This design was run with a modified .lib file in place of the original IHP SG13G2 PDK's. Gate delays, capacitances and power were changed (see the excerpt below), so these are not the results of the original IHP SG13G2. The PDK's .lef, .gds and wire RC files are unchanged.

## config.mk

```make
export PLATFORM = ihp-sg13g2
export DESIGN_NAME = hamming_enc_seq_flat
export DESIGN_NICKNAME = d
export VERILOG_FILES = /design/src/rtl/hamming_enc_seq_pkg.sv /design/src/rtl/hamming_enc_seq_if.sv /design/src/rtl/hamming_step_rom.sv /design/src/rtl/hamming_enc_seq.sv /design/src/flat_wrapper.sv
export SDC_FILE = /design/constraint.sdc
export NUM_CORES = 1
export LEC_CHECK = 0
export BUFFER_PORTS_ARGS = -buffer_cell sg13g2_buf_2
export CAP_MARGIN = 20
export CORE_UTILIZATION = 30
export DETAILED_ROUTE_END_ITERATION = 6
export GPL_ROUTABILITY_DRIVEN = 0
export LIB_FILES = /design/modified/sg13g2_stdcell_typ_1p20V_25C.lib
export PLACE_DENSITY_LB_ADDON = 0.3
export SYNTH_ARGS = -nofsm -noshare
export SYNTH_HDL_FRONTEND = slang
export SYNTH_SLANG_ARGS = --single-unit
```

## constraint.sdc

```tcl
create_clock -name clk -period 1.8 [get_ports clk]
set_clock_uncertainty 0.2 [all_clocks]
set_input_delay 0 -clock clk [delete_from_list [all_inputs] [get_ports clk]]
set_output_delay 0 -clock clk [all_outputs]
set_load 0.02 [all_outputs]
```

## src/rtl/hamming_enc_seq_pkg.sv

```systemverilog
// rtl/hamming_enc_seq_pkg.sv - shared ALU op codes, Hamming masks and sequencer types
package hamming_enc_seq_pkg;

    localparam int NSTEPS = 23;

    localparam logic [2:0] kNOP  = 3'd0;
    localparam logic [2:0] kAND  = 3'd1;
    localparam logic [2:0] kBXOR = 3'd3;
    localparam logic [2:0] bRXOR = 3'd5;

    // Index 0..3 selects p1, p2, p4, p8; LO holds d7..d0, HI holds d10..d8.
    localparam logic [7:0] HAM_MLO [4] = '{8'h5B, 8'h6D, 8'h8E, 8'hF0};
    localparam logic [2:0] HAM_MHI [4] = '{3'b101, 3'b110, 3'b111, 3'b111};

    typedef enum logic [1:0] {S_IDLE, S_RUN, S_DONE} seq_state_t;
    typedef enum logic [1:0] {A_LO, A_HI, A_T, A_U} a_sel_t;
    typedef enum logic [2:0] {B_MLO, B_MHI, B_T, B_U, B_P, B_ZERO, B_HI} b_sel_t;
    typedef enum logic [1:0] {D_T, D_U, D_P} dst_t;

    typedef struct packed {
        logic [2:0] cmd;
        a_sel_t     a_sel;
        b_sel_t     b_sel;
        dst_t       dst;
        logic [2:0] pidx;
    } step_ctl_t;

    // p holds {p0, p8, p4, p2, p1}; result bit i is codeword position i.
    function automatic logic [15:0] ham_assemble(logic [7:0] lo, logic [2:0] hi, logic [4:0] p);
        return {hi, lo[7:4], p[3], lo[3:1], p[2], lo[0], p[1], p[0], p[4]};
    endfunction

endpackage

```

## src/rtl/hamming_enc_seq_if.sv

```systemverilog
// rtl/hamming_enc_seq_if.sv - request/grant bus between the encoder and the shared ALU
interface hamming_enc_seq_if;
    logic       alu_req;
    logic       alu_gnt;
    logic [2:0] alu_cmd;
    logic [7:0] alu_a;
    logic [7:0] alu_b;
    logic [7:0] alu_rslt;

    modport master (output alu_req, alu_cmd, alu_a, alu_b, input alu_gnt, alu_rslt);
    modport slave  (input alu_req, alu_cmd, alu_a, alu_b, output alu_gnt, alu_rslt);
endinterface

```

## src/rtl/hamming_step_rom.sv

```systemverilog
// rtl/hamming_step_rom.sv - micro-step decode: step index to ALU op, operand selects and destination
module hamming_step_rom
    import hamming_enc_seq_pkg::*;
(
    input  logic [4:0] i_step,
    output step_ctl_t  o_ctl
);

    logic [1:0] w_k;
    logic [4:0] w_base;
    logic [4:0] w_r;

    always_comb begin
        o_ctl.cmd   = kNOP;
        o_ctl.a_sel = A_LO;
        o_ctl.b_sel = B_ZERO;
        o_ctl.dst   = D_T;
        o_ctl.pidx  = 3'd0;

        if (i_step >= 5'd15)      w_k = 2'd3;
        else if (i_step >= 5'd10) w_k = 2'd2;
        else if (i_step >= 5'd5)  w_k = 2'd1;
        else                      w_k = 2'd0;
        w_base = {1'b0, w_k, 2'b00} + {3'b000, w_k};
        w_r    = i_step - w_base;

        // Steps 0..19: five steps per Hamming parity, 20..22: overall parity.
        if (i_step < 5'd20) begin
            o_ctl.pidx = {1'b0, w_k};
            case (w_r)
                5'd0: begin o_ctl.cmd = kAND;  o_ctl.a_sel = A_LO; o_ctl.b_sel = B_MLO;  o_ctl.dst = D_T; end
                5'd1: begin o_ctl.cmd = bRXOR; o_ctl.a_sel = A_T;  o_ctl.b_sel = B_ZERO; o_ctl.dst = D_T; end
                5'd2: begin o_ctl.cmd = kAND;  o_ctl.a_sel = A_HI; o_ctl.b_sel = B_MHI;  o_ctl.dst = D_U; end
                5'd3: begin o_ctl.cmd = bRXOR; o_ctl.a_sel = A_U;  o_ctl.b_sel = B_ZERO; o_ctl.dst = D_U; end
                5'd4: begin o_ctl.cmd = kBXOR; o_ctl.a_sel = A_T;  o_ctl.b_sel = B_U;    o_ctl.dst = D_P; end
                default: ;
            endcase
        end else begin
            case (i_step)
                5'd20: begin o_ctl.cmd = kBXOR; o_ctl.a_sel = A_LO; o_ctl.b_sel = B_HI; o_ctl.dst = D_T; end
                5'd21: begin o_ctl.cmd = kBXOR; o_ctl.a_sel = A_T;  o_ctl.b_sel = B_P;  o_ctl.dst = D_T; end
                5'd22: begin
                    o_ctl.cmd   = bRXOR;
                    o_ctl.a_sel = A_T;
                    o_ctl.b_sel = B_ZERO;
                    o_ctl.dst   = D_P;
                    o_ctl.pidx  = 3'd4;
                end
                default: ;
            endcase
        end
    end

endmodule

```

## src/rtl/hamming_enc_seq.sv

```systemverilog
// rtl/hamming_enc_seq.sv - SECDED Hamming(15,11)+parity encoder sequenced over a shared 8-bit ALU
module hamming_enc_seq
    import hamming_enc_seq_pkg::*;
(
    input  logic                      clk,
    input  logic                      rst_n,
    input  logic                      start,
    input  logic [10:0]               data_in,
    output logic                      busy,
    output logic                      done,
    output logic [15:0]               code_out,
    hamming_enc_seq_if.master         alu
);

    seq_state_t r_state;
    seq_state_t w_state_nxt;
    logic [4:0]  r_step;
    logic [7:0]  r_lo;
    logic [2:0]  r_hi;
    logic [7:0]  r_t;
    logic [7:0]  r_u;
    logic [4:0]  r_p;
    logic [15:0] r_code;

    step_ctl_t   w_ctl;
    logic [7:0]  w_a;
    logic [7:0]  w_b;
    logic [4:0]  w_p_nxt;
    logic        w_run;
    logic        w_accept;
    logic        w_fire;
    logic        w_last;

    hamming_step_rom u_rom (
        .i_step (r_step),
        .o_ctl  (w_ctl)
    );

    assign w_run    = (r_state == S_RUN);
    assign w_accept = start && (r_state != S_RUN);
    assign w_fire   = w_run && alu.alu_gnt;
    assign w_last   = w_fire && (r_step == 5'(NSTEPS - 1));

    always_comb begin
        w_state_nxt = r_state;
        case (r_state)
            S_IDLE:  if (start) w_state_nxt = S_RUN;
            S_RUN:   if (w_last) w_state_nxt = S_DONE;
            S_DONE:  w_state_nxt = start ? S_RUN : S_IDLE;
            default: w_state_nxt = S_IDLE;
        endcase
    end

    always_comb begin
        w_a = 8'h00;
        case (w_ctl.a_sel)
            A_LO:    w_a = r_lo;
            A_HI:    w_a = {5'b0, r_hi};
            A_T:     w_a = r_t;
            A_U:     w_a = r_u;
            default: w_a = 8'h00;
        endcase
    end

    always_comb begin
        w_b = 8'h00;
        case (w_ctl.b_sel)
            B_MLO:   w_b = HAM_MLO[w_ctl.pidx[1:0]];
            B_MHI:   w_b = {5'b0, HAM_MHI[w_ctl.pidx[1:0]]};
            B_HI:    w_b = {5'b0, r_hi};
            B_T:     w_b = r_t;
            B_U:     w_b = r_u;
            B_P:     w_b = {4'b0, r_p[3:0]};
            default: w_b = 8'h00;
        endcase
    end

    // Next P value is formed here so the final step can assemble the codeword in the same edge.
    always_comb begin
        w_p_nxt = r_p;
        if (w_ctl.dst == D_P) begin
            for (int i = 0; i < 5; i++) begin
                if (w_ctl.pidx == 3'(i)) w_p_nxt[i] = alu.alu_rslt[0];
            end
        end
    end

    assign alu.alu_req = w_run;
    assign alu.alu_cmd = w_run ? w_ctl.cmd : 3'd0;
    assign alu.alu_a   = w_run ? w_a : 8'h00;
    assign alu.alu_b   = w_run ? w_b : 8'h00;

    assign busy     = w_run;
    assign done     = (r_state == S_DONE);
    assign code_out = r_code;

    always_ff @(posedge clk or negedge rst_n) begin
        if (!rst_n) begin
            r_state <= S_IDLE;
            r_step  <= 5'd0;
            r_lo    <= 8'h00;
            r_hi    <= 3'd0;
            r_t     <= 8'h00;
            r_u     <= 8'h00;
            r_p     <= 5'd0;
            r_code  <= 16'h0000;
        end else begin
            r_state <= w_state_nxt;
            if (w_accept) begin
                r_lo   <= data_in[7:0];
                r_hi   <= data_in[10:8];
                r_step <= 5'd0;
            end else if (w_fire) begin
                r_step <= r_step + 5'd1;
                case (w_ctl.dst)
                    D_T:     r_t <= alu.alu_rslt;
                    D_U:     r_u <= alu.alu_rslt;
                    D_P:     r_p <= w_p_nxt;
                    default: ;
                endcase
                if (w_last) r_code <= ham_assemble(r_lo, r_hi, w_p_nxt);
            end
        end
    end

endmodule

```

## src/flat_wrapper.sv

```systemverilog
// flat-port wrapper written by rule: the top's interface ports become plain ports
module hamming_enc_seq_flat import hamming_enc_seq_pkg::*;
  (clk, rst_n, start, data_in, busy, done, code_out, alu_alu_req, alu_alu_cmd, alu_alu_a, alu_alu_b, alu_alu_gnt, alu_alu_rslt);
  hamming_enc_seq_if alu_i ();
  input  logic clk;
  input  logic rst_n;
  input  logic start;
  input  logic [10:0] data_in;
  output logic busy;
  output logic done;
  output logic [15:0] code_out;
  output wire logic [$bits(alu_i.alu_req)-1:0] alu_alu_req;
  output wire logic [$bits(alu_i.alu_cmd)-1:0] alu_alu_cmd;
  output wire logic [$bits(alu_i.alu_a)-1:0] alu_alu_a;
  output wire logic [$bits(alu_i.alu_b)-1:0] alu_alu_b;
  input wire logic [$bits(alu_i.alu_gnt)-1:0] alu_alu_gnt;
  input wire logic [$bits(alu_i.alu_rslt)-1:0] alu_alu_rslt;
  assign alu_alu_req = alu_i.alu_req;
  assign alu_alu_cmd = alu_i.alu_cmd;
  assign alu_alu_a = alu_i.alu_a;
  assign alu_alu_b = alu_i.alu_b;
  assign alu_i.alu_gnt = alu_alu_gnt;
  assign alu_i.alu_rslt = alu_alu_rslt;
  hamming_enc_seq u_core (.clk(clk), .rst_n(rst_n), .start(start), .data_in(data_in), .busy(busy), .done(done), .code_out(code_out), .alu(alu_i));
endmodule
```

## ihp-sg13g2_excerpts/config.mk

```make
# Excerpt of ihp-sg13g2/config.mk
# The design's config.mk overrides what is set with ?=.
export DONT_USE_CELLS += \
sg13g2_lgcp_1 \
sg13g2_sighold \
sg13g2_slgcp_1 \
sg13g2_dfrbp_2
export CORE_MARGIN ?= 17.5
export PLACE_DENSITY ?= 0.65
export MIN_ROUTING_LAYER    ?= Metal2
export MAX_ROUTING_LAYER    ?= Metal5
```

## ihp-sg13g2_excerpts/tech.lef

```lef
# Excerpt of ihp-sg13g2/lef/sg13g2_tech.lef
LAYER Metal2
  TYPE ROUTING ;
  DIRECTION VERTICAL ;
  PITCH 0.48 ;
  WIDTH 0.20 ;
END Metal2
LAYER Metal3
  TYPE ROUTING ;
  DIRECTION HORIZONTAL ;
  PITCH 0.42 ;
  WIDTH 0.20 ;
END Metal3
LAYER Metal4
  TYPE ROUTING ;
  DIRECTION VERTICAL ;
  PITCH 0.48 ;
  WIDTH 0.20 ;
END Metal4
LAYER Metal5
  TYPE ROUTING ;
  DIRECTION HORIZONTAL ;
  PITCH 0.42 ;
  WIDTH 0.20 ;
END Metal5
# Excerpt of ihp-sg13g2/lef/sg13g2_stdcell.lef
SITE CoreSite
  CLASS CORE ;
  SIZE 0.48 BY 3.78 ;
END CoreSite
```

## ihp-sg13g2_excerpts/setRC.tcl

```tcl
# Excerpt of ihp-sg13g2/setRC.tcl
# Resistance in kohm and capacitance in pF, per um of wire. Final timing uses extracted values instead.
set_layer_rc -layer Metal2 -resistance 2.53519E-03 -capacitance 1.69121E-04
set_layer_rc -layer Metal3 -resistance 1.54329E-03 -capacitance 1.82832E-04
set_layer_rc -layer Metal4 -resistance 6.31424E-04 -capacitance 1.66454E-04
set_layer_rc -layer Metal5 -resistance 6.84051E-04 -capacitance 8.57431E-05
set_wire_rc -signal -resistance 2.07259E-03 -capacitance 1.73072E-04
set_wire_rc -clock -resistance 2.48603E-03 -capacitance 1.44812E-04
```

## ihp-sg13g2_excerpts/modified/cells.lib

```liberty
/* Modified .lib (not the original IHP SG13G2 values) */
/* Excerpt of the modified library that the flow read. Cells: for some kinds of gate, the type with
   the most total area after synthesis (run 1). It also covers part of the worst setup path after
   synthesis (run 1). Delay tables are given for some arcs of that path, cut to the rows and columns
   near its slews and loads. Where several tables fit an arc's edges, the slowest sets its delay;
   tables that set no delay on this path are left out. The other tables are samples, cut to their
   first index points. Other cells, attributes and tables are omitted. */
/* /design/modified/sg13g2_stdcell_typ_1p20V_25C.lib (modified) */
library (sg13g2_stdcell_typ_1p20V_25C) {
  delay_model : table_lookup;
  capacitive_load_unit (1,pf);
  leakage_power_unit : "1pW";
  time_unit : "1ns";
  voltage_unit : "1V";
  nom_voltage : 1.2;
  power_lut_template (POWER_7x7ds1) {
    variable_1 : input_transition_time;
    variable_2 : total_output_net_capacitance;
  }
  lu_table_template (TIMING_DELAY_7x7ds1) {
    variable_1 : input_net_transition;
    variable_2 : total_output_net_capacitance;
  }
  power_lut_template (passive_POWER_7x1ds1) {
    variable_1 : input_transition_time;
  }
  cell (sg13g2_a21oi_1) {
    area : 9.072;
    cell_leakage_power : 152.254;
    pin (Y) {
      direction : "output";
      function : "!((A1*A2)+B1)";
    }
    pin (A1) {
      direction : "input";
      capacitance : 0.00265225;
    }
    pin (A2) {
      direction : "input";
      capacitance : 0.00268355;
    }
    pin (B1) {
      direction : "input";
      capacitance : 0.0025329;
    }
  }
  cell (sg13g2_a221oi_1) {
    area : 14.5152;
    pin (Y) {
      direction : "output";
      function : "!((A1*A2)+(B1*B2)+C1)";
      timing () {
        related_pin : "B1";
        timing_sense : negative_unate;
        timing_type : combinational;
        when : "(A1 * !A2 * B2 * !C1)";
        cell_rise (TIMING_DELAY_7x7ds1) {
          index_1 ("0.0186, 0.0966");
          index_2 ("0.001, 0.0234, 0.039");
          values ( \
            "0.125975, 0.391026, 0.572599", \
            "0.161179, 0.430254, 0.612615" \
          );
        }
      }
    }
    pin (A1) {
      direction : "input";
      capacitance : 0.00261056;
    }
    pin (A2) {
      direction : "input";
      capacitance : 0.00264217;
    }
    pin (B1) {
      direction : "input";
      capacitance : 0.00257359;
    }
    pin (B2) {
      direction : "input";
      capacitance : 0.00265812;
    }
    pin (C1) {
      direction : "input";
      capacitance : 0.00251319;
    }
  }
  cell (sg13g2_and2_1) {
    area : 9.072;
    cell_leakage_power : 100.455;
    pin (X) {
      direction : "output";
      function : "(A*B)";
      timing () {
        related_pin : "A";
        timing_sense : positive_unate;
        timing_type : combinational;
        cell_rise (TIMING_DELAY_7x7ds1) {
          index_1 ("0.0186, 0.0966, 0.174");
          index_2 ("0.001, 0.0234");
          values ( \
            "0.0934795, 0.190466", \
            "0.138867, 0.237225", \
            "0.168652, 0.268175" \
          );
        }
      }
    }
    pin (A) {
      direction : "input";
      capacitance : 0.00320363;
    }
    pin (B) {
      direction : "input";
      capacitance : 0.00319551;
    }
  }
  cell (sg13g2_buf_1) {
    area : 7.2576;
    cell_leakage_power : 137.896;
    pin (X) {
      direction : "output";
      function : "A";
    }
    pin (A) {
      direction : "input";
      capacitance : 0.00294241;
    }
  }
  cell (sg13g2_buf_4) {
    area : 14.5152;
    pin (X) {
      direction : "output";
      function : "A";
      timing () {
        related_pin : "A";
        timing_sense : positive_unate;
        timing_type : combinational;
        cell_fall (TIMING_DELAY_7x7ds1) {
          index_1 ("0.0186, 0.0966, 0.174");
          index_2 ("0.001, 0.0936");
          values ( \
            "0.0786802, 0.159574", \
            "0.125805, 0.207969", \
            "0.156901, 0.241694" \
          );
        }
      }
    }
    pin (A) {
      direction : "input";
      capacitance : 0.00481279;
    }
  }
  cell (sg13g2_dfrbpq_1) {
    area : 48.9888;
    cell_leakage_power : 745.353;
    pin (Q) {
      direction : "output";
      function : "IQ";
      timing () {
        related_pin : "CLK";
        timing_sense : non_unate;
        timing_type : rising_edge;
        cell_fall (TIMING_DELAY_7x7ds1) {
          index_1 ("0.0186, 0.0966");
          index_2 ("0.001, 0.0234");
          values ( \
            "0.178971, 0.242577", \
            "0.222597, 0.286349" \
          );
        }
      }
    }
    pin (CLK) {
      direction : "input";
      capacitance : 0.0034344;
      internal_power () {
        rise_power (passive_POWER_7x1ds1) {
          index_1 ("0.0186, 0.0966, 0.174");
          values ( \
            "0.0142504, 0.013752, 0.0137861" \
          );
        }
      }
    }
    pin (D) {
      direction : "input";
      capacitance : 0.00176033;
    }
    pin (RESET_B) {
      direction : "input";
      capacitance : 0.00630746;
    }
    ff (IQ,IQN) {
      clear : "RESET_B'";
      clocked_on : "CLK";
      next_state : "D";
    }
  }
  cell (sg13g2_inv_1) {
    area : 5.4432;
    cell_leakage_power : 59.223;
    pin (Y) {
      direction : "output";
      function : "!(A)";
      timing () {
        related_pin : "A";
        timing_sense : negative_unate;
        timing_type : combinational;
        cell_rise (TIMING_DELAY_7x7ds1) {
          index_1 ("0.0186, 0.0966, 0.174");
          index_2 ("0.001, 0.0234");
          values ( \
            "0.0232381, 0.0959335", \
            "0.0450117, 0.143938", \
            "0.055889, 0.181964" \
          );
        }
      }
    }
    pin (A) {
      direction : "input";
      capacitance : 0.00309685;
    }
  }
  cell (sg13g2_mux2_1) {
    area : 18.144;
    cell_leakage_power : 187.218;
    pin (X) {
      direction : "output";
      function : "(!S*A0)+(S*A1)";
      timing () {
        related_pin : "S";
        timing_sense : negative_unate;
        timing_type : combinational;
        when : "(A0 * !A1)";
        cell_fall (TIMING_DELAY_7x7ds1) {
          index_1 ("0.174, 0.3294, 0.6408");
          index_2 ("0.001, 0.0234");
          values ( \
            "0.33435, 0.448335", \
            "0.387143, 0.50129", \
            "0.464361, 0.57855" \
          );
        }
      }
      internal_power () {
        related_pin : "S";
        rise_power (POWER_7x7ds1) {
          index_1 ("0.0186, 0.0966");
          index_2 ("0.001, 0.0234, 0.039");
          values ( \
            "0.00744295, 0.00775504, 0.00777759", \
            "0.00736805, 0.00766432, 0.00771221" \
          );
        }
      }
    }
    pin (A0) {
      direction : "input";
      capacitance : 0.00314202;
    }
    pin (A1) {
      direction : "input";
      capacitance : 0.00325961;
    }
    pin (S) {
      direction : "input";
      capacitance : 0.00570685;
    }
  }
  cell (sg13g2_nand2_1) {
    area : 7.2576;
    cell_leakage_power : 64.184;
    pin (Y) {
      direction : "output";
      function : "!(A*B)";
      timing () {
        related_pin : "B";
        timing_sense : negative_unate;
        timing_type : combinational;
        cell_fall (TIMING_DELAY_7x7ds1) {
          index_1 ("0.0186, 0.0966");
          index_2 ("0.001, 0.0234");
          values ( \
            "0.0445273, 0.162782", \
            "0.0758119, 0.209626" \
          );
        }
      }
    }
    pin (A) {
      direction : "input";
      capacitance : 0.00346312;
    }
    pin (B) {
      direction : "input";
      capacitance : 0.00357374;
    }
  }
  cell (sg13g2_nor2_1) {
    area : 7.2576;
    cell_leakage_power : 96.1913;
    pin (Y) {
      direction : "output";
      function : "!(A+B)";
    }
    pin (A) {
      direction : "input";
      capacitance : 0.00398329;
    }
    pin (B) {
      direction : "input";
      capacitance : 0.00382397;
    }
  }
  cell (sg13g2_nor3_2) {
    area : 16.3296;
    pin (Y) {
      direction : "output";
      function : "!(A+B+C)";
      timing () {
        related_pin : "B";
        timing_sense : negative_unate;
        timing_type : combinational;
        cell_rise (TIMING_DELAY_7x7ds1) {
          index_1 ("0.0186, 0.0966, 0.174");
          index_2 ("0.001, 0.0468");
          values ( \
            "0.0646975, 0.269395", \
            "0.0892436, 0.298488", \
            "0.103805, 0.324675" \
          );
        }
      }
    }
    pin (A) {
      direction : "input";
      capacitance : 0.00754519;
    }
    pin (B) {
      direction : "input";
      capacitance : 0.00753486;
    }
    pin (C) {
      direction : "input";
      capacitance : 0.00729912;
    }
  }
  cell (sg13g2_o21ai_1) {
    area : 9.072;
    cell_leakage_power : 108.91;
    pin (Y) {
      direction : "output";
      function : "!((A1+A2)*B1)";
      timing () {
        related_pin : "A1";
        timing_sense : negative_unate;
        timing_type : combinational;
        cell_rise (TIMING_DELAY_7x7ds1) {
          index_1 ("0.0186, 0.0966, 0.174");
          index_2 ("0.001, 0.0234, 0.039");
          values ( \
            "0.0802098, 0.268352, 0.397181", \
            "0.114418, 0.307238, 0.436406", \
            "0.136661, 0.340518, 0.470159" \
          );
        }
      }
      internal_power () {
        related_pin : "B1";
        rise_power (POWER_7x7ds1) {
          index_1 ("0.0186, 0.0966");
          index_2 ("0.001, 0.0234, 0.039");
          values ( \
            "0.00155353, 0.00202463, 0.00201764", \
            "0.00141284, 0.00180812, 0.00184387" \
          );
        }
      }
    }
    pin (A1) {
      direction : "input";
      capacitance : 0.00370871;
    }
    pin (A2) {
      direction : "input";
      capacitance : 0.00367466;
    }
    pin (B1) {
      direction : "input";
      capacitance : 0.00353059;
    }
  }
  cell (sg13g2_or2_1) {
    area : 9.072;
    cell_leakage_power : 135.576;
    pin (X) {
      direction : "output";
      function : "(A+B)";
      timing () {
        related_pin : "A";
        timing_sense : positive_unate;
        timing_type : combinational;
        cell_rise (TIMING_DELAY_7x7ds1) {
          index_1 ("0.0186, 0.0966, 0.174");
          index_2 ("0.001, 0.0234, 0.039");
          values ( \
            "0.0986417, 0.214097, 0.290104", \
            "0.163678, 0.280049, 0.35615", \
            "0.20562, 0.323512, 0.399541" \
          );
        }
      }
    }
    pin (A) {
      direction : "input";
      capacitance : 0.0021725;
    }
    pin (B) {
      direction : "input";
      capacitance : 0.00202147;
    }
  }
  cell (sg13g2_xnor2_1) {
    area : 14.5152;
    cell_leakage_power : 290.203;
    pin (Y) {
      direction : "output";
      function : "!(A^B)";
      timing () {
        related_pin : "A";
        timing_sense : non_unate;
        timing_type : combinational;
        cell_rise (TIMING_DELAY_7x7ds1) {
          index_1 ("0.0186, 0.0966");
          index_2 ("0.001, 0.0234");
          values ( \
            "0.100633, 0.344868", \
            "0.151585, 0.404379" \
          );
        }
      }
    }
    pin (A) {
      direction : "input";
      capacitance : 0.00736454;
    }
    pin (B) {
      direction : "input";
      capacitance : 0.00666569;
    }
  }
}
```

# results with the modified .lib
# The excerpt's cells in the synthesized netlist (run 1)
# synth_cells_by_type
cell_type	count	area_um2
dfrbpq_1	54	2645.4
mux2_1	48	870.9
o21ai_1	32	290.3
a21oi_1	23	208.7
nand2_1	27	196.0
nor2_1	24	174.2
and2_1	13	117.9
a221oi_1	7	101.6
buf_1	13	94.3
buf_4	3	43.5
inv_1	6	32.7
nor3_2	2	32.7
xnor2_1	2	29.0
or2_1	2	18.1
types not in the excerpt (17)	82	902.9
all cells	338	5758.2

# Slew, load and delay along the worst setup path after synthesis (run 1)
# OpenSTA, ideal clock, no wires.
# synth_path_start
path_kind	flip-flop to flip-flop
launch_clock_arrival_ns	0.0000
# synth_arcs
cell_type	pins	edge_in_out	input_slew_ns	load_pF	arc_delay_ns	t_out_ns
dfrbpq_1	CLK to Q	rise to fall	0.0000	0.0180	0.2169	0.2169
buf_4	A to X	fall to fall	0.0734	0.0376	0.1441	0.3610
nand2b_1	B to Y	fall to rise	0.0559	0.0113	0.0914	0.4523
nand2_1	B to Y	rise to fall	0.0834	0.0026	0.0798	0.5321
a221oi_1	B1 to Y	fall to rise	0.0473	0.0039	0.1737	0.7058
nor2_1	B to Y	rise to fall	0.1592	0.0075	0.0802	0.7859
nor3_2	B to Y	fall to rise	0.0671	0.0461	0.2842	1.0701
mux2_1	S to X	rise to fall	0.3177	0.0018	0.3871	1.4572
# synth_path_end
arrival_ns	1.4572
required_time_ns	1.4486
setup_slack_ns	-0.0086

# results with the modified .lib
==> flow_summary.yaml, run 1 <==
power_and_ir_drop:
  p_per_area_nw_per_um2: 881
  ir_worst_vdd_uv: 13200
  leakage_nw: 959
synth:
  ys_warn_count: 1
  synth_nets: 361
  syn-instance-count: 338
  yosysSeqAreaShare_pct: 45.9
  ys_types: 31
  ys_ff_latch: 54
  synth_area_um2: 5760
  avgSynthCellArea_um2: 17.0
route:
  detail_route.first_pass.iterations: 4
  drt_iter0_drc: 315
  routedWlPerCell_um: 28.4
  vias_per_cell: 6.12
  ant_nets: 0
  via_count: 3251
  drc: 0
  routed_wl_um: 15100
clocking:
  h-tree-depth: 3
  cts_sinks: 54
  clkTransAtPathRegs_ps: 90
  cts_tree: "done"
  clkLatencyLatePin_ps: 330
  root_buffer: "buf_4"
  numCtsBuffers: 9
  cts_max_path_buffers: 2
grt:
  grt_use_total_pct: 6.58
  first_global_vias: 3350
  antenna_found_initial: 0
  grt_pass1_wl_um: 22700
  grt_overflow: 0
  grt_start_max_net_pins: 9
placed_design:
  placed_area_um2: 6870
  place_inst: 474
  io_buffers: 60
  dp_hpwl_um: 11800
  pre_cts_ws_ps: -140
sta:
  hold_viol: 0
  drv_fanout: 0
  fmax_ghz: 0.438
  period_needed_ps: 2280
  drv_slew: 0
  maxSlewHeadroom_pct: 85.6
  timing.final.crit_share_pct: 127
  timing.setup.tns_ps: -7810
  rsz0062_at_grt: "yes"
  tightest_slew_ps: 360
  setup_viol: 38
  post-route-worst-setup-slack_ps: -483
outcome:
  status: "finished with violations"
  violations: "negative setup slack"
critical_path:
  critPathMaxFanout: 5
  cp.arrival_ps: 2080
  end_kind: "output port"
  worstSetupStartpointType: "flop"
  path_class: "reg -> out"
  cp.required_ps: 1600
floorplan:
  tap_cells: 0
  dieArea_um2: 30100
  pin_count: 61
  start_util_pct: 30.6
  core_area_um2: 18800
  dieWidth_um: 174
  fp-row-count: 36
  fp.dieH_um: 174
layout:
  nFillCells: 1161
  antenna_cells: 0
  drive_gt1_share_pct: 30.7
  final_area_um2: 7940
  area_delta_synth_final_pct: 37.9
  fin_util_pct: 42.2
  nNetsFinal: 549
  fin_cells: 531
job:
  drv_cap: 0
min_path:
  hold_path.class: "reg -> reg"
==> worst paths after layout <==
| check | start | endpoint | depth (start not counted) | slack [ps] |
|---|---|---|---|---|
| setup / recovery | u_core.r_step[0] | alu_alu_a[1] | 8 | -480 |
| hold / removal | u_core.code_out[2] | u_core.code_out[2] | 2 | 180 |
| setup reg to reg | u_core.r_step[0] | u_core.r_t[0] | 8 | -190 |
| hold reg to reg | u_core.code_out[2] | u_core.code_out[2] | 2 | 180 |
| max in group asynchronous | rst_n | u_core.r_t[5] | 4 | 560 |
| min in group asynchronous | rst_n | u_core.r_lo[1] | 2 | 190 |
==> layout make-up <==
class	instances	area, µm²	area share [%]
Clock buffer	16	185	2.33
Inverter	7	47.2	0.594
Multi-Input combinational cell	254	2940	37.0
Sequential cell	54	2650	33.4
Timing Repair Buffer	200	2110	26.6
==> cells in the mapped netlist (all sizes together) <==
cell / number / area [µm²]
a21o: 5 / 63.5
a21oi: 23 / 209
a221oi: 7 / 102
a22oi: 19 / 206
and2: 14 / 129
and3: 3 / 38.1
buf: 23 / 267
dfrbpq: 54 / 2650
inv: 7 / 43.5
mux2: 48 / 871
nand2: 28 / 207
nand2b: 8 / 78.0
nand3: 9 / 81.6
nand4: 7 / 76.2
nor2: 24 / 174
nor2b: 10 / 94.3
nor3: 12 / 123
o21ai: 32 / 290
or2: 2 / 18.1
or3: 1 / 12.7
xnor2: 2 / 29.0
==> layer usage <==
layer | track usage (%) | vias up | wire (µm)
Metal5 | 0 | - | 0
Metal4 | 0.358 | 0 | 1170
Metal3 | 10.4 | 135 | 6540
Metal2 | 16.2 | 1479 | 7350
Metal1 | - | 1637 | -
==> layout by cell type (no fill, tap or decap), types with 7 or more instances in the layout <==
cell type and instances:
dfrbpq_1 49, buf_8 11, a22oi_1 19, nor2b_1 8, a221oi_1 7, a21oi_1 10
nand4_1 7, nor3_1 9, dlygate4sd3_1 22, buf_4 15, and2_1 10, nand3_1 9
nand2_1 23, buf_1 75, mux2_1 48, nor2_1 20, buf_2 91, o21ai_1 32
a21oi_2 13
==> through the flow <==
step	power (mW)	hold slack, ps
6_report	6.99	180
4_1_cts	6.68	172
3_3_place_gp	5.98	54.1
3_5_place_dp	5.99	33.5
5_1_grt	7.38	180
2_1_floorplan	4.84	-87.5
==> sequential cells by signal (all words and copies together) (netlist names) <==
register,cells
u_core.r_step,5
u_core.code_out,16
u_core.r_p,4
u_core.r_state,2
u_core.r_hi,3
u_core.r_lo,8
u_core.r_t,8
u_core.r_u,8
==> worst max-delay path, cell delays in order, from the launching register on <==
cell      delay, ps
dfrbpq_2        280
xnor2_1         340
buf_1           190
and2_1          150
a22oi_1         100
o21ai_1         240
a22oi_1         150
a21oi_1         150
buf_2           170
==> where the power goes <==
part           switching (mW)  internal, mW  total [mW]
sequential              0.253          2.74        3.00
clock                   0.320         0.201       0.522
combinational            1.92          1.55        3.47
==> repair_timing <==
item / 4_1_cts / 5_1_grt
setup buffers: 4 / 19
pin swaps: 12 / 50
hold buffers: 22 / 0
gates resized for setup: 33 / 51
setup endpoints to repair: 55 / 53
hold endpoints to repair: 41 / 0
==> cell families after synthesis <==
group	synth area share (%)
flops	45.9
mux	15.1
xor+xnor	0.504
buf+inv	5.39
simple gates	17.9
compound gates	15.1
No activity file was read; power rests on OpenSTA's default activity.
==> run 2: changes to the inputs <==
Settings changed: CORE_ASPECT_RATIO from default to 1.5.
# results with the modified .lib
==> run 2 against run 1 <==
Compared with the run above: the run still ends with negative setup slack unresolved; die area is 0.66% higher; first-iteration DRC count is 27% lower; flip-flop and latch count stayed put; non-clock buffer count is 12 higher; final cell count is 2.3% higher; critical path depth is 1 higher; sequential share of layout area is 0.49 points lower; register-to-register slack hardly changed; global-route usage is 0.39 points higher; critical path type unchanged; largest power group unchanged.
==> flow_summary.yaml, run 2 (same netlist as run 1, synthesis figures left out) <==
clocking:
  clkLatencyLatePin_ps: 260
  h-tree-depth: 3
  cts_max_path_buffers: 2
  numCtsBuffers: 9
  root_buffer: "buf_8"
  cts_sinks: 54
  clkTransAtPathRegs_ps: 50
  cts_tree: "done"
min_path:
  hold_start: "alu_alu_gnt"
  hold_path.class: "in -> reg"
  holdPathStages: 5
  hold_end: "u_core.r_step[1]"
critical_path:
  reg2reg_setup_slack_ps: -190
  r2r-start: "u_core.r_step[0]"
  cp_slowest_cell: "or3_1"
  slowest_delay_ps: 360
  reg2reg_to: "u_core.code_out[8]"
  cp.arrival_ps: 1960
  path_cells: "xnor2_1, buf_2, buf_1, a22oi_1, nor2_1, or3_1, a22oi_1, nand2_1, buf_2"
  critPathMaxFanout: 5
  rr_worst_depth: 9
  end_kind: "output port"
  cp.required_ps: 1600
  path_class: "reg -> out"
  worstSetupStartpointType: "flop"
power_and_ir_drop:
  leakage_nw: 939
  p_per_area_nw_per_um2: 889
  ir_worst_vdd_uv: 8160
  p_int_mw: 4.66
  swShare_pct: 35.0
  seq_power_share_pct: 41.9
  comb_power_share_pct: 48.3
  p_switching_mw: 2.50
  p_clk_share_pct: 9.8
grt:
  antenna_found_initial: 0
  first_global_vias: 3279
  grt_start_max_net_pins: 9
  grt_pass1_wl_um: 23400
  grt_overflow: 0
  grt_use_total_pct: 6.97
floorplan:
  fp-row-count: 44
  start_util_pct: 30.7
  dieWidth_um: 148
  pin_count: 61
  core_area_um2: 18800
  tap_cells: 0
  fp.dieH_um: 205
  dieArea_um2: 30300
route:
  detail_route.first_pass.iterations: 5
  vias_per_cell: 6.24
  routed_wl_um: 15400
  routedWlPerCell_um: 28.4
  ant_nets: 0
  via_count: 3388
  drc: 0
  drt_iter0_drc: 231
layout:
  layout_commonest_cell: "buf_1"
  area_delta_synth_final_pct: 39.9
  nNetsFinal: 561
  fin_cells: 543
  final_cell_mix: "95 x buf_1, 81 x buf_2, 49 x dfrbpq_1"
  antenna_cells: 0
  largest_reg_flops: 16
  final_area_um2: 8060
  nFillCells: 1185
  drive_gt1_share_pct: 27.6
placed_design:
  place_inst: 486
  placed_area_um2: 6980
  io_buffers: 60
  dp_hpwl_um: 12300
outcome:
  status: "finished with violations"
  violations: "negative setup slack"
sta:
  tightest_slew_ps: 346
  setup_viol: 50
  drv_fanout: 0
  hold_viol: 0
  period_needed_ps: 2160
  rsz0062_at_grt: "yes"
  fmax_ghz: 0.463
  drv_slew: 0
  timing.final.crit_share_pct: 120
  post-route-worst-setup-slack_ps: -359
  maxSlewHeadroom_pct: 86.2
job:
  drv_cap: 0
run 2: cell types whose count changed in the layout (fill, tap and decap cells not counted), sizes merged:
| cell | delta |
|---|---|
| buf | +13 |
| dlygate4sd3 | -1 |
run 2: repair_timing:
action / in CTS / in global routing
gates resized for setup: 48 / 17
setup buffers: 15 / 10
endpoints found under the setup margin: 59 / 63
hold buffers: 21 / 0
pin swaps: 33 / 19
hold endpoints to repair: 36 / 0
cloned: 0 / 0
run 2: area by class of cell:
| class | count | area [µm²] | area share [%] |
|---|---|---|---|
| inverters | 7 | 49.0 | 0.608 |
| multi-input cells | 254 | 2900 | 36.0 |
| clock buffers | 16 | 267 | 3.31 |
| flip-flops and latches | 54 | 2650 | 32.9 |
| repair buffers | 212 | 2190 | 27.1 |
run 2: power groups by stage:
stage	combinational (mW)	sequential (mW)	clock, mW
2_1_floorplan	1.91	2.93	0
3_3_place_gp	3.04	3.01	0
3_5_place_dp	3.06	3.01	0
4_1_cts	3.37	3.00	0.713
5_1_grt	3.76	3.04	0.756
6_report	3.46	3.00	0.701
run 2: worst max-delay path by stage:
stage / start / end / slack [ps] / depth (start not counted)
5_1_grt: u_core.r_step[0] / alu_alu_a[5] / -520 / 9
3_3_place_gp: u_core.r_step[2] / u_core.r_p[0] / -260 / 6
6_report: u_core.r_step[2] / alu_alu_a[5] / -360 / 9
3_5_place_dp: u_core.r_step[2] / u_core.r_p[0] / -310 / 6
4_1_cts: u_core.r_step[2] / alu_alu_a[5] / -360 / 9
2_1_floorplan: u_core.r_state[1] / u_core.code_out[10] / -0.8 / 8
run 2: per-layer routing:
layer	up-vias	wire length, µm	global-route usage, %
Metal3	196	5420	8.79
Metal4	0	1190	0.373
Metal1	1665	-	-
Metal5	-	0	0
Metal2	1527	8800	20.0
run 2: worst max-delay path, delay by kind of cell, from the launching register on:
family | cells | cell delay (ps)
AOI/OAI and AO/OA | 2 | 340
xor gates and xnor gates | 1 | 170
buffers and inverters | 3 | 410
DFF | 1 | 230
and+or+nand+nor | 3 | 550
run 2: per-stage QoR:
| stage | hold slack (ps) | setup slack [ps] | total power, mW | utilization (%) | TNS [ps] |
|---|---|---|---|---|---|
| 3_3_place_gp | 36.3 | -256 | 6.05 | 37.2 | -7340 |
| 5_1_grt | 103 | -521 | 7.56 | 42.9 | -12970 |
| 6_report | 94.1 | -359 | 7.16 | 42.9 | -7600 |
| 2_1_floorplan | -87.5 | -0.790 | 4.84 | - | -5.53 |
| 4_1_cts | 28.3 | -360 | 7.09 | 42.1 | -7140 |
| 3_5_place_dp | 28.6 | -313 | 6.07 | 37.2 | -8610 |
==> run 3: changes to the inputs <==
==> constraint.sdc (replaced) <==
create_clock -name clk -period 1.8 [get_ports clk]
set_clock_uncertainty 0.2 [all_clocks]
set_input_delay 0.18 -clock clk [delete_from_list [all_inputs] [get_ports clk]]
set_output_delay 0.18 -clock clk [all_outputs]
set_load 0.02 [all_outputs]
# results with the modified .lib
==> run 3 against run 2 <==
Compared with the run above: the flow still finishes with violations (negative setup slack); setup slack worse by 190 ps; sequential power about the same; cell area down 2.5%; global-route usage is 0.34 points lower; largest power group unchanged; highest routed layer unchanged.
==> flow_summary.yaml, run 3 (same netlist as run 1, synthesis figures left out) <==
layout:
  nFillCells: 1185
  seqCellArea_um2: 2650
  fin_cells: 533
  layout_commonest_cell: "buf_1"
  final_cell_mix: "93 x buf_1, 92 x buf_2, 52 x dfrbpq_1"
  nNetsFinal: 551
  area_delta_synth_final_pct: 36.4
  largest_reg_flops: 16
  antenna_cells: 0
  drive_gt1_share_pct: 28.3
  multiInputGateArea_um2: 2910
critical_path:
  worstSetupStartpointType: "flop"
  cp_num_buf_inv: 1
  path_class: "reg -> out"
  critPathMaxFanout: 5
  r2r-start: "u_core.r_step[2]"
  crit_top_cell: "a22oi_1"
  cp.required_ps: 1420
  slowest_delay_ps: 360
  reg2reg_setup_slack_ps: -240
  cp_slowest_cell: "or3_1"
  end_kind: "output port"
  reg2reg_to: "u_core.r_u[1]"
  rr_worst_depth: 10
  path_cells: "xnor2_1, a22oi_1, nor2_1, or3_1, a22oi_1, nand2_2, buf_2"
  cp.arrival_ps: 1970
  crit_family: "simple AND/OR/NAND/NOR gates"
route:
  routedWlPerCell_um: 27.6
  drt_iter0_drc: 151
  drc: 0
  detail_route.first_pass.iterations: 4
  vias_per_cell: 6.15
  ant_nets: 0
  via_count: 3278
  routed_wl_um: 14700
outcome:
  violations: "negative setup slack"
  status: "finished with violations"
floorplan:
  fp.dieH_um: 205
  tap_cells: 0
  fp-row-count: 44
  start_util_pct: 30.7
  dieWidth_um: 148
  dieArea_um2: 30300
  core_area_um2: 18800
  pin_count: 61
grt:
  grt_overflow: 0
  antenna_found_initial: 0
  grt_pass1_wl_um: 22400
  grt_start_max_net_pins: 9
  first_global_vias: 3235
  grt_use_total_pct: 6.63
power_and_ir_drop:
  leakage_nw: 954
  ir_worst_vdd_uv: 11600
  p_per_area_nw_per_um2: 903
job:
  drv_cap: 0
clocking:
  h-tree-depth: 3
  clkTransAtPathRegs_ps: 40
  cts_sinks: 54
  clkLatencyLatePin_ps: 250
  cts_max_path_buffers: 2
  root_buffer: "buf_8"
  cts_tree: "done"
  numCtsBuffers: 9
sta:
  tightest_slew_ps: 359
  maxSlewHeadroom_pct: 85.7
  hold_viol: 0
  fmax_ghz: 0.426
  post-route-worst-setup-slack_ps: -547
  timing.final.crit_share_pct: 130
  rsz0062_at_grt: "yes"
  period_needed_ps: 2350
  drv_slew: 0
  drv_fanout: 0
  setup_viol: 54
placed_design:
  dp_hpwl_um: 12100
  place_inst: 492
  pre_cts_ws_ps: -328
  io_buffers: 60
min_path:
  hold_end: "u_core.r_hi[1]"
  holdPathStages: 2
  hold_start: "data_in[9]"
  hold_path.class: "in -> reg"
## run 3: changes by cell type in the layout (fill, tap and decap cells not counted), sizes merged
| cell | before | now |
|---|---|---|
| dlygate4sd3 | 21 | 8 |
| buf | 207 | 210 |
## run 3: worst max path at each step
stage | from | end | slack (ps) | cells past startpoint
3_5_place_dp | u_core.r_step[2] | alu_alu_a[6] | -330 | 7
6_report | u_core.r_step[0] | alu_alu_a[6] | -550 | 7
2_1_floorplan | u_core.r_state[1] | u_core.code_out[10] | -20 | 8
4_1_cts | u_core.r_step[2] | alu_alu_a[6] | -560 | 7
3_3_place_gp | u_core.r_step[2] | alu_alu_a[4] | -250 | 9
5_1_grt | u_core.r_step[0] | alu_alu_a[4] | -680 | 7
## run 3: metal layers
layer,vias to the layer above,track usage (%),routed length (µm)
Metal1,1650,-,-
Metal2,1485,18.3,8200
Metal3,143,8.89,5570
Metal4,0,0.447,945
Metal5,-,0,0
## run 3: power breakdown
part           switching [mW]  internal [mW]  total, mW
Combinational            1.90           1.50       3.41
Clock                   0.341          0.356      0.698
Sequential              0.231           2.76       2.99
## run 3: repair_timing
action	4_1_cts	5_1_grt
hold endpoints to repair	5	3
setup buffers	16	7
pin swaps	21	20
endpoints found under the setup margin	53	60
resized for setup	31	16
hold buffers	5	3
## run 3: final cells by class
type | instances | share of cell area, %
Inverter | 7 | 0.716
Sequential cell | 54 | 33.7
Multi-Input combinational cell | 254 | 37.0
Clock buffer | 16 | 3.39
Timing Repair Buffer | 202 | 25.2
## run 3: per-stage QoR
stage	area [µm²]	hold slack, ps	total power [mW]	TNS, ps	util (%)
2_1_floorplan	5830	92.5	4.91	-150	-
3_3_place_gp	7100	161	6.15	-7090	37.8
3_5_place_dp	7100	158	6.18	-8100	37.8
4_1_cts	7720	2.66	7.07	-13010	41.1
5_1_grt	7860	1.77	7.50	-18660	41.9
6_report	7860	14.6	7.09	-13280	41.9
